### config.mk
export PLATFORM = asap7
export DESIGN_NAME = ahb_arb2
export DESIGN_NICKNAME = d
export VERILOG_FILES = /design/src/rtl/ahb_arb2.sv
export SDC_FILE = /design/constraint.sdc
export NUM_CORES = 1
export LEC_CHECK = 0
export ABC_AREA = 1
export BUFFER_PORTS_ARGS = -buffer_cell BUFx2_ASAP7_75t_R
export CORE_AREA = 0.5 0.5 17.9 18.1
export CORNER = TC
export CTS_BUF_LIST = BUFx16f_ASAP7_75t_R
export CTS_CLUSTER_SIZE = 10
export DETAILED_ROUTE_END_ITERATION = 16
export DIE_AREA = 0 0 18.4 18.6
export GPL_ROUTABILITY_DRIVEN = 0
export PLACE_DENSITY_LB_ADDON = 0.25
export SYNTH_ARGS = -nofsm -noshare
export SYNTH_HDL_FRONTEND = slang
export SYNTH_SLANG_ARGS = --single-unit
### constraint.sdc
# times in ps, capacitances in fF
create_clock -name HCLK -period 731 [get_ports HCLK]
set_clock_uncertainty 10 [all_clocks]
set_input_delay 36.55 -clock HCLK [delete_from_list [all_inputs] [get_ports HCLK]]
set_output_delay 36.55 -clock HCLK [all_outputs]
set_load 0.5 [all_outputs]
### src/rtl/ahb_arb2.sv
// Two-master AHB-Lite arbiter in front of a single slave. Each master has a
// one-deep address hold register, so a losing master stalls in its data phase.
`timescale 1ns/1ps
module ahb_arb2 #(
    parameter int AW = 32,
    parameter int DW = 64
) (
    input  logic          HCLK,
    input  logic          HRESET,

    input  logic [AW-1:0] M0_HADDR,
    input  logic [1:0]    M0_HTRANS,
    input  logic          M0_HWRITE,
    input  logic [2:0]    M0_HSIZE,
    input  logic [2:0]    M0_HBURST,
    input  logic [3:0]    M0_HPROT,
    input  logic [DW-1:0] M0_HWDATA,
    output logic          M0_HREADY,
    output logic          M0_HRESP,
    output logic [DW-1:0] M0_HRDATA,

    input  logic [AW-1:0] M1_HADDR,
    input  logic [1:0]    M1_HTRANS,
    input  logic          M1_HWRITE,
    input  logic [2:0]    M1_HSIZE,
    input  logic [2:0]    M1_HBURST,
    input  logic [3:0]    M1_HPROT,
    input  logic [DW-1:0] M1_HWDATA,
    output logic          M1_HREADY,
    output logic          M1_HRESP,
    output logic [DW-1:0] M1_HRDATA,

    output logic          S_HSEL,
    output logic [AW-1:0] S_HADDR,
    output logic [1:0]    S_HTRANS,
    output logic          S_HWRITE,
    output logic [2:0]    S_HSIZE,
    output logic [2:0]    S_HBURST,
    output logic [3:0]    S_HPROT,
    output logic [DW-1:0] S_HWDATA,
    output logic          S_HREADY,
    input  logic          S_HREADYOUT,
    input  logic          S_HRESP,
    input  logic [DW-1:0] S_HRDATA
);

    typedef struct packed {
        logic [AW-1:0] addr;
        logic [1:0]    trans;
        logic          write;
        logic [2:0]    size;
        logic [2:0]    burst;
        logic [3:0]    prot;
    } req_t;

    localparam logic [1:0] TR_IDLE = 2'b00;
    localparam logic [1:0] TR_BUSY = 2'b01;
    localparam logic [1:0] TR_SEQ  = 2'b11;

    req_t       live [2];
    req_t       hold_q [2];
    req_t       win_req;
    logic [1:0] hold_vld;
    logic [1:0] mready;
    logic [1:0] live_acc;
    logic [1:0] pend;
    logic       dph_vld;
    logic       dph_own;
    logic       last_gnt;
    logic       slot_free;
    logic       lock;
    logic       issue;
    logic       winner;
    logic [1:0] lg_trans;

    always_comb begin
        live[0].addr  = M0_HADDR;
        live[0].trans = M0_HTRANS;
        live[0].write = M0_HWRITE;
        live[0].size  = M0_HSIZE;
        live[0].burst = M0_HBURST;
        live[0].prot  = M0_HPROT;
        live[1].addr  = M1_HADDR;
        live[1].trans = M1_HTRANS;
        live[1].write = M1_HWRITE;
        live[1].size  = M1_HSIZE;
        live[1].burst = M1_HBURST;
        live[1].prot  = M1_HPROT;
    end

    always_comb begin
        mready   = 2'b00;
        live_acc = 2'b00;
        pend     = 2'b00;
        for (int n = 0; n < 2; n++) begin
            mready[n]   = (dph_vld && dph_own == 1'(n)) ? S_HREADYOUT : !hold_vld[n];
            live_acc[n] = live[n].trans[1] & mready[n];
            pend[n]     = hold_vld[n] | live_acc[n];
        end
    end

    // The slave holds HREADYOUT low while idle, so it only matters during a data phase.
    assign slot_free = !dph_vld || S_HREADYOUT;
    assign lg_trans  = live[last_gnt].trans;
    assign lock      = !hold_vld[last_gnt] && (lg_trans == TR_SEQ || lg_trans == TR_BUSY);

    always_comb begin
        issue  = 1'b0;
        winner = 1'b0;
        if (slot_free && !HRESET) begin
            if (lock) begin
                issue  = 1'b1;
                winner = last_gnt;
            end else if (pend == 2'b11) begin
                issue  = 1'b1;
                winner = !last_gnt;
            end else if (pend[0]) begin
                issue  = 1'b1;
                winner = 1'b0;
            end else if (pend[1]) begin
                issue  = 1'b1;
                winner = 1'b1;
            end
        end
    end

    assign win_req = hold_vld[winner] ? hold_q[winner] : live[winner];

    assign S_HSEL   = issue;
    assign S_HTRANS = issue ? win_req.trans : TR_IDLE;
    assign S_HADDR  = win_req.addr;
    assign S_HWRITE = win_req.write;
    assign S_HSIZE  = win_req.size;
    assign S_HBURST = win_req.burst;
    assign S_HPROT  = win_req.prot;
    assign S_HWDATA = dph_own ? M1_HWDATA : M0_HWDATA;
    assign S_HREADY = dph_vld ? S_HREADYOUT : 1'b1;

    assign M0_HREADY = mready[0];
    assign M1_HREADY = mready[1];
    assign M0_HRESP  = dph_vld && !dph_own && S_HRESP;
    assign M1_HRESP  = dph_vld && dph_own && S_HRESP;
    assign M0_HRDATA = S_HRDATA;
    assign M1_HRDATA = S_HRDATA;

    // A locked BUSY beat owns the grant but opens no slave data phase.
    always_ff @(posedge HCLK or posedge HRESET) begin
        if (HRESET) begin
            hold_vld <= 2'b00;
            dph_vld  <= 1'b0;
            dph_own  <= 1'b0;
            last_gnt <= 1'b1;
        end else begin
            if (slot_free) begin
                dph_vld <= issue && win_req.trans[1];
                if (issue) begin
                    dph_own  <= winner;
                    last_gnt <= winner;
                end
            end
            for (int n = 0; n < 2; n++) begin
                if (issue && winner == 1'(n)) begin
                    hold_vld[n] <= 1'b0;
                end else if (live_acc[n]) begin
                    hold_vld[n] <= 1'b1;
                end
            end
        end
    end

    always_ff @(posedge HCLK) begin
        for (int n = 0; n < 2; n++) begin
            if (live_acc[n] && !(issue && winner == 1'(n))) begin
                hold_q[n] <= live[n];
            end
        end
    end

endmodule

### asap7_excerpts/config.mk
# Some lines of asap7/config.mk
# A value set with ?= is a default, which the design's own settings replace.
export DONT_USE_CELLS          = *x1p*_ASAP7* *xp*_ASAP7*
export DONT_USE_CELLS          += SDF* ICG*
export IO_PLACER_H             ?= M4
export IO_PLACER_V             ?= M5
export MIN_ROUTING_LAYER       ?= M2
export MIN_CLK_ROUTING_LAYER   ?= M4
export MAX_ROUTING_LAYER       ?= M7
### asap7_excerpts/tech.lef
# Some lines of asap7/lef/asap7_tech_1x_201209.lef
LAYER M1
  TYPE ROUTING ;
  DIRECTION VERTICAL ;
  PITCH 0.036 ;
  WIDTH 0.018 ;
END M1
LAYER M2
  TYPE ROUTING ;
  DIRECTION HORIZONTAL ;
  WIDTH 0.018 ;
  PITCH 0.045 0.036 ;
END M2
LAYER M3
  TYPE ROUTING ;
  DIRECTION VERTICAL ;
  PITCH 0.036 ;
  WIDTH 0.018 ;
END M3
LAYER M4
  TYPE ROUTING ;
  DIRECTION HORIZONTAL ;
  PITCH 0.048 ;
  WIDTH 0.024 ;
END M4
LAYER M5
  TYPE ROUTING ;
  DIRECTION VERTICAL ;
  PITCH 0.048 ;
  WIDTH 0.024 ;
END M5
LAYER M6
  TYPE ROUTING ;
  DIRECTION HORIZONTAL ;
  PITCH 0.064 ;
  WIDTH 0.032 ;
END M6
LAYER M7
  TYPE ROUTING ;
  DIRECTION VERTICAL ;
  PITCH 0.064 ;
  WIDTH 0.032 ;
  TYPE ROUTING ;
  DIRECTION VERTICAL ;
END M7
# Some lines of asap7/lef/asap7sc7p5t_28_R_1x_220121a.lef
SITE asap7sc7p5t
  CLASS CORE ;
  SIZE 0.054 BY 0.270 ;
END asap7sc7p5t
### asap7_excerpts/setRC.tcl
# Some lines of asap7/setRC.tcl
# kohm/um and fF/um, for estimates until the routed wires are extracted.
set_layer_rc -layer M2 -resistance 4.62311E-02 -capacitance 1.84542E-01
set_layer_rc -layer M3 -resistance 3.63251E-02 -capacitance 1.53955E-01
set_layer_rc -layer M4 -resistance 2.03083E-02 -capacitance 1.89434E-01
set_layer_rc -layer M5 -resistance 1.93005E-02 -capacitance 1.71593E-01
set_layer_rc -layer M6 -resistance 1.18619E-02 -capacitance 1.76146E-01
set_layer_rc -layer M7 -resistance 1.25311E-02 -capacitance 1.47030E-01
set_wire_rc -signal -resistance 3.23151E-02 -capacitance 1.73323E-01
set_wire_rc -clock -resistance 5.13971E-02 -capacitance 1.44549E-01
### asap7_excerpts/cells.lib
/* Parts of the Liberty data used for synthesis and timing (excerpt, values as in the source). It
   holds, for a selection of cell families, the type with the most total area after synthesis. It
   also covers part of the worst setup path after synthesis. Delay tables are given for some arcs of
   that path, cut to the rows and columns near its slews and loads. The other tables are samples,
   cut to their first index points. Units and nominal conditions, the same in each file, are given
   once. Other cells, attributes and tables are omitted. */
/* asap7/lib/NLDM/asap7sc7p5t_AO_RVT_TT_nldm_211120.lib.gz */
library (asap7sc7p5t_AO_RVT_TT_nldm_211120) {
  delay_model : table_lookup;
  capacitive_load_unit (1,ff);
  leakage_power_unit : "1pW";
  time_unit : "1ps";
  voltage_unit : "1V";
  nom_temperature : 25;
  nom_voltage : 0.7;
  operating_conditions (PVT_0P7V_25C) {
    process : 1;
    temperature : 25;
    voltage : 0.7;
  }
  cell (AO21x1_ASAP7_75t_R) {
    area : 0.08748;
    leakage_power () {
      value : 121.333;
    }
    pin (Y) {
      direction : output;
      function : "(A1 * A2) + (B)";
    }
    pin (A1) {
      direction : input;
      capacitance : 0.556025;
      rise_capacitance : 0.556025;
      fall_capacitance : 0.547479;
    }
    pin (A2) {
      direction : input;
      capacitance : 0.57002;
      rise_capacitance : 0.57002;
      fall_capacitance : 0.56961;
    }
    pin (B) {
      direction : input;
      capacitance : 0.570737;
      rise_capacitance : 0.56451;
      fall_capacitance : 0.570737;
    }
  }
}
/* asap7/lib/NLDM/asap7sc7p5t_INVBUF_RVT_TT_nldm_220122.lib.gz */
library (asap7sc7p5t_INVBUF_RVT_TT_nldm_211120) {
  lu_table_template (delay_template_7x7_x1) {
    variable_1 : input_net_transition;
    variable_2 : total_output_net_capacitance;
  }
  cell (BUFx2_ASAP7_75t_R) {
    area : 0.0729;
    leakage_power () {
      value : 136.426;
    }
    pin (Y) {
      direction : output;
      function : "A";
    }
    pin (A) {
      direction : input;
      capacitance : 0.534279;
      rise_capacitance : 0.534279;
      fall_capacitance : 0.53423;
    }
  }
  cell (BUFx3_ASAP7_75t_R) {
    area : 0.08748;
    pin (Y) {
      direction : output;
      function : "A";
      timing () {
        related_pin : "A";
        timing_sense : positive_unate;
        timing_type : combinational;
        cell_rise (delay_template_7x7_x1) {
          index_1 ("5, 10");
          index_2 ("2.88, 5.76");
          values ( \
            "17.743, 21.9643", \
            "19.5031, 23.7218" \
          );
        }
      }
    }
    pin (A) {
      direction : input;
      capacitance : 0.62959;
      rise_capacitance : 0.62959;
      fall_capacitance : 0.629566;
    }
  }
}
/* asap7/lib/NLDM/asap7sc7p5t_OA_RVT_TT_nldm_211120.lib.gz */
library (asap7sc7p5t_OA_RVT_TT_nldm_211120) {
  lu_table_template (delay_template_7x7_x1) {
    variable_1 : input_net_transition;
    variable_2 : total_output_net_capacitance;
  }
  cell (OAI21x1_ASAP7_75t_R) {
    area : 0.11664;
    leakage_power () {
      value : 140.085;
    }
    pin (Y) {
      direction : output;
      function : "(!A1 * !A2) + (!B)";
      timing () {
        related_pin : "A1";
        timing_sense : negative_unate;
        timing_type : combinational;
        cell_fall (delay_template_7x7_x1) {
          index_1 ("10, 20, 40, 80");
          index_2 ("0.72, 1.44");
          values ( \
            "8.78214, 10.9496", \
            "10.4612, 12.9974", \
            "12.9795, 16.0822", \
            "16.2554, 20.3794" \
          );
        }
      }
    }
    pin (A1) {
      direction : input;
      capacitance : 1.1124;
      rise_capacitance : 1.1124;
      fall_capacitance : 1.09705;
    }
    pin (A2) {
      direction : input;
      capacitance : 0.952497;
      rise_capacitance : 0.952497;
      fall_capacitance : 0.952422;
    }
    pin (B) {
      direction : input;
      capacitance : 1.25069;
      rise_capacitance : 1.24855;
      fall_capacitance : 1.25069;
    }
  }
}
/* asap7/lib/NLDM/asap7sc7p5t_SEQ_RVT_TT_nldm_220123.lib */
library (asap7sc7p5t_SEQ_RVT_TT_nldm_220123) {
  power_lut_template (passive_power_template_7x1) {
    variable_1 : input_transition_time;
  }
  cell (DFFHQNx1_ASAP7_75t_R) {
    area : 0.2916;
    leakage_power () {
      value : 229.737;
    }
    pin (QN) {
      direction : output;
      function : "IQN";
    }
    pin (CLK) {
      direction : input;
      capacitance : 0.474736;
      rise_capacitance : 0.474467;
      fall_capacitance : 0.474736;
      internal_power () {
        when : "(!D * !QN)";
        fall_power (passive_power_template_7x1) {
          index_1 ("5, 10");
          values ( \
            "0.573837, 0.570405" \
          );
        }
      }
    }
    pin (D) {
      direction : input;
      capacitance : 0.558822;
      rise_capacitance : 0.558822;
      fall_capacitance : 0.555706;
    }
    ff (IQN,IQNN) {
      clocked_on : "CLK";
      next_state : "!D";
    }
  }
}
/* asap7/lib/NLDM/asap7sc7p5t_SIMPLE_RVT_TT_nldm_211120.lib.gz */
library (asap7sc7p5t_SIMPLE_RVT_TT_nldm_211120) {
  lu_table_template (delay_template_7x7_x1) {
    variable_1 : input_net_transition;
    variable_2 : total_output_net_capacitance;
  }
  cell (AND2x2_ASAP7_75t_R) {
    area : 0.08748;
    pin (Y) {
      direction : output;
      function : "(A * B)";
      timing () {
        related_pin : "A";
        timing_sense : positive_unate;
        timing_type : combinational;
        cell_rise (delay_template_7x7_x1) {
          index_1 ("20, 40");
          index_2 ("1.44, 2.88, 5.76");
          values ( \
            "23.1758, 26.7769, 33.0713", \
            "27.0086, 30.6699, 37.0588" \
          );
        }
      }
    }
    pin (A) {
      direction : input;
      capacitance : 0.483326;
      rise_capacitance : 0.483326;
      fall_capacitance : 0.470103;
    }
    pin (B) {
      direction : input;
      capacitance : 0.526322;
      rise_capacitance : 0.526025;
      fall_capacitance : 0.526322;
    }
  }
  cell (NAND2x1_ASAP7_75t_R) {
    area : 0.08748;
    leakage_power () {
      value : 91.2355;
    }
    pin (Y) {
      direction : output;
      function : "(!A) + (!B)";
      timing () {
        related_pin : "B";
        timing_sense : negative_unate;
        timing_type : combinational;
        cell_rise (delay_template_7x7_x1) {
          index_1 ("20, 40");
          index_2 ("0.72, 1.44");
          values ( \
            "13.3084, 16.7799", \
            "17.7759, 22.5123" \
          );
        }
      }
    }
    pin (A) {
      direction : input;
      capacitance : 0.990183;
      rise_capacitance : 0.990183;
      fall_capacitance : 0.953971;
    }
    pin (B) {
      direction : input;
      capacitance : 0.990331;
      rise_capacitance : 0.988843;
      fall_capacitance : 0.990331;
    }
  }
  cell (NOR2x1_ASAP7_75t_R) {
    area : 0.08748;
    pin (Y) {
      direction : output;
      function : "(!A * !B)";
      timing () {
        related_pin : "B";
        timing_sense : negative_unate;
        timing_type : combinational;
        cell_fall (delay_template_7x7_x1) {
          index_1 ("20, 40");
          index_2 ("0.72, 1.44, 2.88");
          values ( \
            "11.6821, 14.8341, 19.867", \
            "15.2783, 19.5744, 26.2043" \
          );
        }
      }
    }
    pin (A) {
      direction : input;
      capacitance : 1.00136;
      rise_capacitance : 0.963743;
      fall_capacitance : 1.00136;
    }
    pin (B) {
      direction : input;
      capacitance : 1.01718;
      rise_capacitance : 1.01718;
      fall_capacitance : 1.01471;
    }
  }
}
After elaboration in Yosys (flattened, before gate mapping):

Memories as Yosys holds them, arrays and structs flattened.
Cells that the tools add are included.

* $mul: 0
* equal/unequal tests: 3
* divide/modulo/power cells: 0
* magnitude comparators: 4
* reduce and logical (&&, ||, !) cells: 26
* mux-type cells: 33
* $add $sub $neg: 0
* bitwise operators: 8
* shift operators: 0

Operators with widths (count)
* $mux W45: 4
* $mux W64: 1
* $mux W13: 3
* $mux W1: 24
* $logic_and A1 B1 Y1: 12
* $logic_not A1 Y1: 9
* $eq A2 B2 Y1 const B: 2
* $ge A2 B2 Y1 const B: 2
* $lt A1 B2 Y1 const B: 2
* $not A1 Y2: 2
* $reduce_bool A2 Y1: 2
* $and A1 B1 Y1: 2
* $eq A2 B1 Y1 const B: 1
* $logic_or A1 B1 Y1: 2
* $mux W2: 1
* $not A1 Y1: 2
* $or A1 B1 Y1: 2
* $reduce_and A2 Y1: 1

* input port bits: 286
* register bits after elaboration: 5
* output and inout bits: 243
* memory bits (read-only): 0
* word-level logic and storage cells: 80
* bits in writable memories: 90
* memories kept: 1
* latch bits: 0

Memory list
* hold_q: words 2, width 45, read ports 1, clocked after memory_dff 0, wr ports 2, line 61 `req_t hold_q [2];`

Longest topological paths before layout:

* depth after elaboration: 15
* depth in mapped cells: 14

Worst setup path before layout:

Ideal clock, no wire load.

* kind: reg-to-output
* start: register dph_vld
* end: output port S_HADDR[11]
* buffers on the path: 4
* path slack: 362.5 ps
* required time: 684.4 ps
* arrival: 321.9 ps
* cell stages (with the launch flop): 14
* path through: DFFASRHQNx1 -> BUFx4f -> INVx2 -> NAND3x1 -> AOI21x1 -> NOR2x1 -> NAND2x1 -> OAI21x1 -> OAI21x1 -> AND2x2 -> BUFx3 -> BUFx6f -> BUFx6f -> OAI21x1

* longest elaborated chain between the ends: 14
* elaborated cells between the ends (all ways): 25

RTL lines
* start, declared: line 67 `logic dph_vld;`
* start signal, assigned: line 155 `dph_vld <= issue && win_req.trans[1];`
* $logic_and A1 B1 Y1: line 96 `mready[n] = (dph_vld && dph_own == 1'(n)) ? S_HREADYOUT : !hold_vld[n];`
* $mux W1: line 96
* $and A1 B1 Y1: line 97 `live_acc[n] = live[n].trans[1] & mready[n];`
* $or A1 B1 Y1: line 98 `pend[n] = hold_vld[n] | live_acc[n];`
* $mux W1: line 120 `end else if (pend[1]) begin`
* $mux W1: line 117 `end else if (pend[0]) begin`
* $mux W1: line 114 `end else if (pend == 2'b11) begin`
* $mux W1: line 111 `if (lock) begin`
* $mux W1 (*): line 110 `if (slot_free && !HRESET) begin`
* $not A1 Y2 (not written as such): line 127 `assign win_req = hold_vld[winner] ? hold_q[winner] : live[winner];`
* $mux W45 (not written as such) (3 in a row): line 127
* $mux W45 (*): line 127
* end, declared: line 34 `output logic [AW-1:0] S_HADDR,`

Mark *: on every way between the ends. The rest lies on a longest branch, timed or not. The select of a mux whose other input is x is not followed.

Worst setup path after layout:

* start: register dph_own
* end: output port S_HBURST[0]

* longest elaborated chain between the ends: 14
* elaborated cells between the ends (all ways): 23

RTL lines
* start, declared: line 68 `logic dph_own;`
* start signal, assigned: line 157 `dph_own <= winner;`
* $logic_and A1 B1 Y1 or $not A1 Y1 (tied branches): line 96
* $mux W1 or $logic_and A1 B1 Y1 (tied branches): line 96
* $and A1 B1 Y1 or $mux W1 (tied branches): line 97, 96
* $or A1 B1 Y1 or $and A1 B1 Y1 (tied branches): line 98, 97
* $mux W1 or $or A1 B1 Y1 (tied branches): line 120, 98
* $mux W1 or $eq A2 B2 Y1 (tied branches): line 117, 114
* $mux W1 (*): line 114
* $mux W1 (*): line 111
* $mux W1 (*): line 110
* $not A1 Y2 (not written as such): line 127
* $mux W45 (not written as such) (3 in a row): line 127
* $mux W45 (*): line 127
* end, declared: line 38 `output logic [2:0] S_HBURST,`

Marks and branches as above.

The excerpt's cells in the synthesized netlist:

Cells by type
* DFFHQNx1: count 90, area 26.244 µm²
* AO21x1: count 154, area 13.472 µm²
* NAND2x1: count 134, area 11.722 µm²
* BUFx2: count 160, area 11.664 µm²
* OAI21x1: count 100, area 11.664 µm²
* NOR2x1: count 93, area 8.136 µm²
* AND2x2: count 67, area 5.861 µm²
* BUFx3: count 17, area 1.487 µm²
* other types (14): count 201, area 17.642 µm²
* all cells: count 1016, area 107.892 µm²

Worst setup path after synthesis, arc by arc:

Ideal clock, no wire load.

* kind: reg-to-output
* launch clock arrival: 0.0 ps

Arcs
* DFFASRHQNx1: pins CLK -> QN, transitions rise -> fall, slew at the input 0.0 ps, fanout 1, load capacitance 1.00 fF, cell delay 52.9 ps
* BUFx4f: pins A -> Y, transitions fall -> fall, slew at the input 23.8 ps, fanout 5, load capacitance 6.52 fF, cell delay 27.8 ps
* INVx2: pins A -> Y, transitions fall -> rise, slew at the input 15.8 ps, fanout 4, load capacitance 4.77 fF, cell delay 17.1 ps
* NAND3x1: pins A -> Y, transitions rise -> fall, slew at the input 23.8 ps, fanout 2, load capacitance 1.95 fF, cell delay 15.7 ps
* AOI21x1: pins A2 -> Y, transitions fall -> rise, slew at the input 20.5 ps, fanout 3, load capacitance 3.29 fF, cell delay 24.5 ps
* NOR2x1: pins B -> Y, transitions rise -> fall, slew at the input 36.0 ps, fanout 2, load capacitance 2.12 fF, cell delay 21.6 ps
* NAND2x1: pins B -> Y, transitions fall -> rise, slew at the input 29.9 ps, fanout 1, load capacitance 0.95 fF, cell delay 16.9 ps
* OAI21x1: pins A2 -> Y, transitions rise -> fall, slew at the input 17.9 ps, fanout 5, load capacitance 4.06 fF, cell delay 20.7 ps
* OAI21x1: pins A2 -> Y, transitions fall -> rise, slew at the input 30.7 ps, fanout 2, load capacitance 1.47 fF, cell delay 19.6 ps
* AND2x2: pins A -> Y, transitions rise -> rise, slew at the input 26.7 ps, fanout 1, load capacitance 0.63 fF, cell delay 22.4 ps
* BUFx3: pins A -> Y, transitions rise -> rise, slew at the input 9.0 ps, fanout 7, load capacitance 4.79 fF, cell delay 21.9 ps
* BUFx6f: pins A -> Y, transitions rise -> rise, slew at the input 18.2 ps, fanout 10, load capacitance 10.42 fF, cell delay 25.0 ps
* BUFx6f: pins A -> Y, transitions rise -> rise, slew at the input 19.6 ps, fanout 10, load capacitance 11.12 fF, cell delay 26.0 ps
* OAI21x1: pins A1 -> Y, transitions rise -> fall, slew at the input 20.6 ps, fanout 1, load capacitance 0.50 fF, cell delay 9.8 ps

* arrival: 321.9 ps
* required time: 684.5 ps
* path slack: 362.5 ps

==> flow_metrics.tcl <==
set metrics [dict create \
    status "finished with violations" \
    violations "slew limit" \
    dp_hpwl_mm 2.205 \
    htree_levels 3 \
    fin_crit_sh_pct 97.17 \
    route.m3.wl_mm 1.096 \
    postRouteAntennaNets 0 \
    place_ws_ps 140.0 \
    slew_headroom_pct -7.029 \
    overflow 0 \
    fp.dieH_um 18.60 \
    cts_root_buffer "BUFx16f" \
    drv_cap 0 \
    final_cell_mix "340 x BUFx2, 153 x AO21x1, 134 x NAND2x1, 101 x INVx1, 100 x OAI21x1" \
    criticalPathCategory "reg2out" \
    synthDistinctLibCells 22 \
    cts.path.max_buffers 2 \
    post_cts_resized 0 \
    required_ps 684 \
    startpoint_type "flip-flop" \
    drive_gt1_share_pct 41.43 \
    drt-pass1-iter-count 4 \
    final_common_cell "BUFx2" \
    port_buffers 336 \
    reg2reg_slack_ps 161 \
    crit_path_end_kind "output pin" \
    coreArea_sq_um 304.2 \
    drc 0 \
    cts_inserted_buffers 9 \
    wl_m2_mm 1.079 \
    initial_core_util_pct 35.47 \
    antennaDiodeCount 0 \
    crit_top_cell "OAI21x1" \
    period_minus_slack_ps 710.3 \
    hold_path_end "hold_q[0][44]$_DFFE_PP_" \
    wirelength_mm 2.739 \
    finalPower_mw 1.353 \
    cts_tree "done" \
    worst-path-buf-inv 3 \
    highest_layer "M6" \
    first_iter_violations 100 \
    finish.instance_area_sq_um 126.4 \
    p_per_area_mw_per_mm2 10700 \
    worstReg2RegStart "dph_own$_DFFE_PP0P_" \
    nNetsFinal 1472 \
    max-vdd-ir-drop_mv 3.016 \
    yosys_warnings 1 \
    wl_m4_um 316 \
    syn_inst 1016 \
    crit_arrival_ps 664 \
    layout.cells.non_filler 1320 \
    clk_pin_slew_ps 13 \
    avgSynthCellArea_sq_um 0.1062 \
    worstPathMaxFanout 110 \
    grt_pass1_vias 8128 \
    slew_viol_final 37 \
    grt_usage_pct 9.629 \
    via_per_inst 6.489 \
    syn_area_sq_um 107.9 \
    synth_seq_cells 95 \
    vias 8565 \
    seq_area_frac_synth_pct 26.08 \
    place_area_sq_um 122.0 \
    setup_slack_ps 20.67 \
    rsz0062_at_grt "false" \
    clkSinkCount 95 \
    critPathMaxStageDelay_ps 131 \
    worst_pin_slew_ps 342.5 \
    leakage_nw 100.9 \
    ios 529 \
    clk_latency_ps 49 \
    grt_max_degree 111 \
    grt_pass1_wl_mm 4.128 \
    setup_viol 0 \
    place_inst 1301 \
    cts_hold_buf 2 \
    whs_path_depth 2 \
    crit_chain "INVx2, OAI21x1, AOI21x1, NOR3x1, AOI21x1, NAND2x2, BUFx10, NAND2x1, OAI21x1, NAND2x1, OAI21x1, BUFx2" \
    post_drt_wl_per_cell_um 2.075 \
    min_from "M0_HADDR[31]" \
    fin_tns_setup_ps 0 \
    die-area_sq_um 342.2 \
    r2r_end "hold_q[1][6]$_DFFE_PP_" \
    critPathTopFamily "compound AO/OA/AOI/OAI gates" \
    fmax_mhz 1408 \
    critical_path.slowest_cell "DFFASRHQNx1" \
    area_growth_pct 17.19 \
    cts_setup_buffers 0 \
    hold_path.class "in2reg" \
    finalHoldViolCount 0 \
    fp-row-count 65 \
    r2r_cells 10 \
    die_w_um 18.40 \
]
[worst register-to-register path, stage delays in order (launching register included)]
cell and delay (ps):
DFFASRHQNx1 131, INVx2 39, OAI21x1 20, AOI21x1 27
NOR3x1 19, AOI21x1 57, NAND2x2 31, NAND2x2 73
BUFx10 81, NOR2x1 49, AO21x1 26
[state kept, by name (all words and copies together), names as in the netlist]
name	cells
dph_own	1
dph_vld	1
hold_q	90
hold_vld	2
last_gnt	1
[per-layer routing]
metal	vias to the layer above	global-route usage [%]
M1	3403	-
M2	4224	21.39
M3	530	16.14
M4	347	4.961
M5	61	5.111
M6	0	0.4554
M7	-	0
[cell type report]
type,count,area [sq um]
clock buffers,11,3.528
clock inverters,4,0.5978
fillers,1719,177.8
inverters,103,4.534
multi-input cells,624,59.68
flip-flops and latches,95,28.14
well taps,130,3.791
tie cells,5,0.2187
repair buffers,348,25.95
[through the flow]
stage               hold WS, ps  utilization, %
floorplan                 17.87               -
global placement          39.26           40.11
detailed placement        39.76           40.11
CTS                   0.0002498           41.51
global route             0.5639           41.56
finish                    3.088           41.56
[cells by family after synthesis]
family | share of synthesized area, %
AOI/OAI and AO/OA | 28.53
buffers and inverters | 18.58
DFF | 26.08
other | 0.04054
and+or+nand+nor | 26.77
[worst max path at each step]
stage | startpoint | endpoint | slack [ps] | cells after the start
floorplan | dph_vld$_DFFE_PP0P_ | S_HADDR[11] | 363 | 13
global placement | dph_own$_DFFE_PP0P_ | S_HWRITE | 152 | 11
detailed placement | dph_own$_DFFE_PP0P_ | S_HADDR[6] | 140 | 11
CTS | dph_own$_DFFE_PP0P_ | S_HADDR[6] | 85 | 11
global route | dph_own$_DFFE_PP0P_ | S_HBURST[0] | 25 | 12
finish | dph_own$_DFFE_PP0P_ | S_HBURST[0] | 21 | 12
[Yosys cell counts]
cell / count / share of area [%]
DFFASRHQNx1: 5 / 1.8
DFFHQNx1: 90 / 24
NAND3x1: 3 / 0.45
OA21x2: 45 / 4.3
AO21x1: 154 / 12
OAI21x1: 100 / 11
BUFx4f: 3 / 0.32
BUFx3: 17 / 1.4
NOR2x1: 93 / 7.5
BUFx6f: 12 / 1.6
NAND2x2: 13 / 1.8
TIEHIx1: 1 / 0.041
BUFx12f: 1 / 0.24
AND3x1: 2 / 0.16
BUFx2: 160 / 11
NOR2x2: 2 / 0.27
NOR3x1: 2 / 0.30
NAND2x1: 134 / 11
INVx2: 2 / 0.11
INVx1: 101 / 4.1
AOI21x1: 9 / 0.97
AND2x2: 67 / 5.4
[power breakdown]
group          total [mW]  leakage [nW]  internal, mW  switching [mW]
logic               0.844          73.4         0.399           0.445
clock network       0.173          6.10         0.106          0.0663
registers           0.337          21.4         0.293          0.0439
No activity file was read; power rests on OpenSTA's default activity.
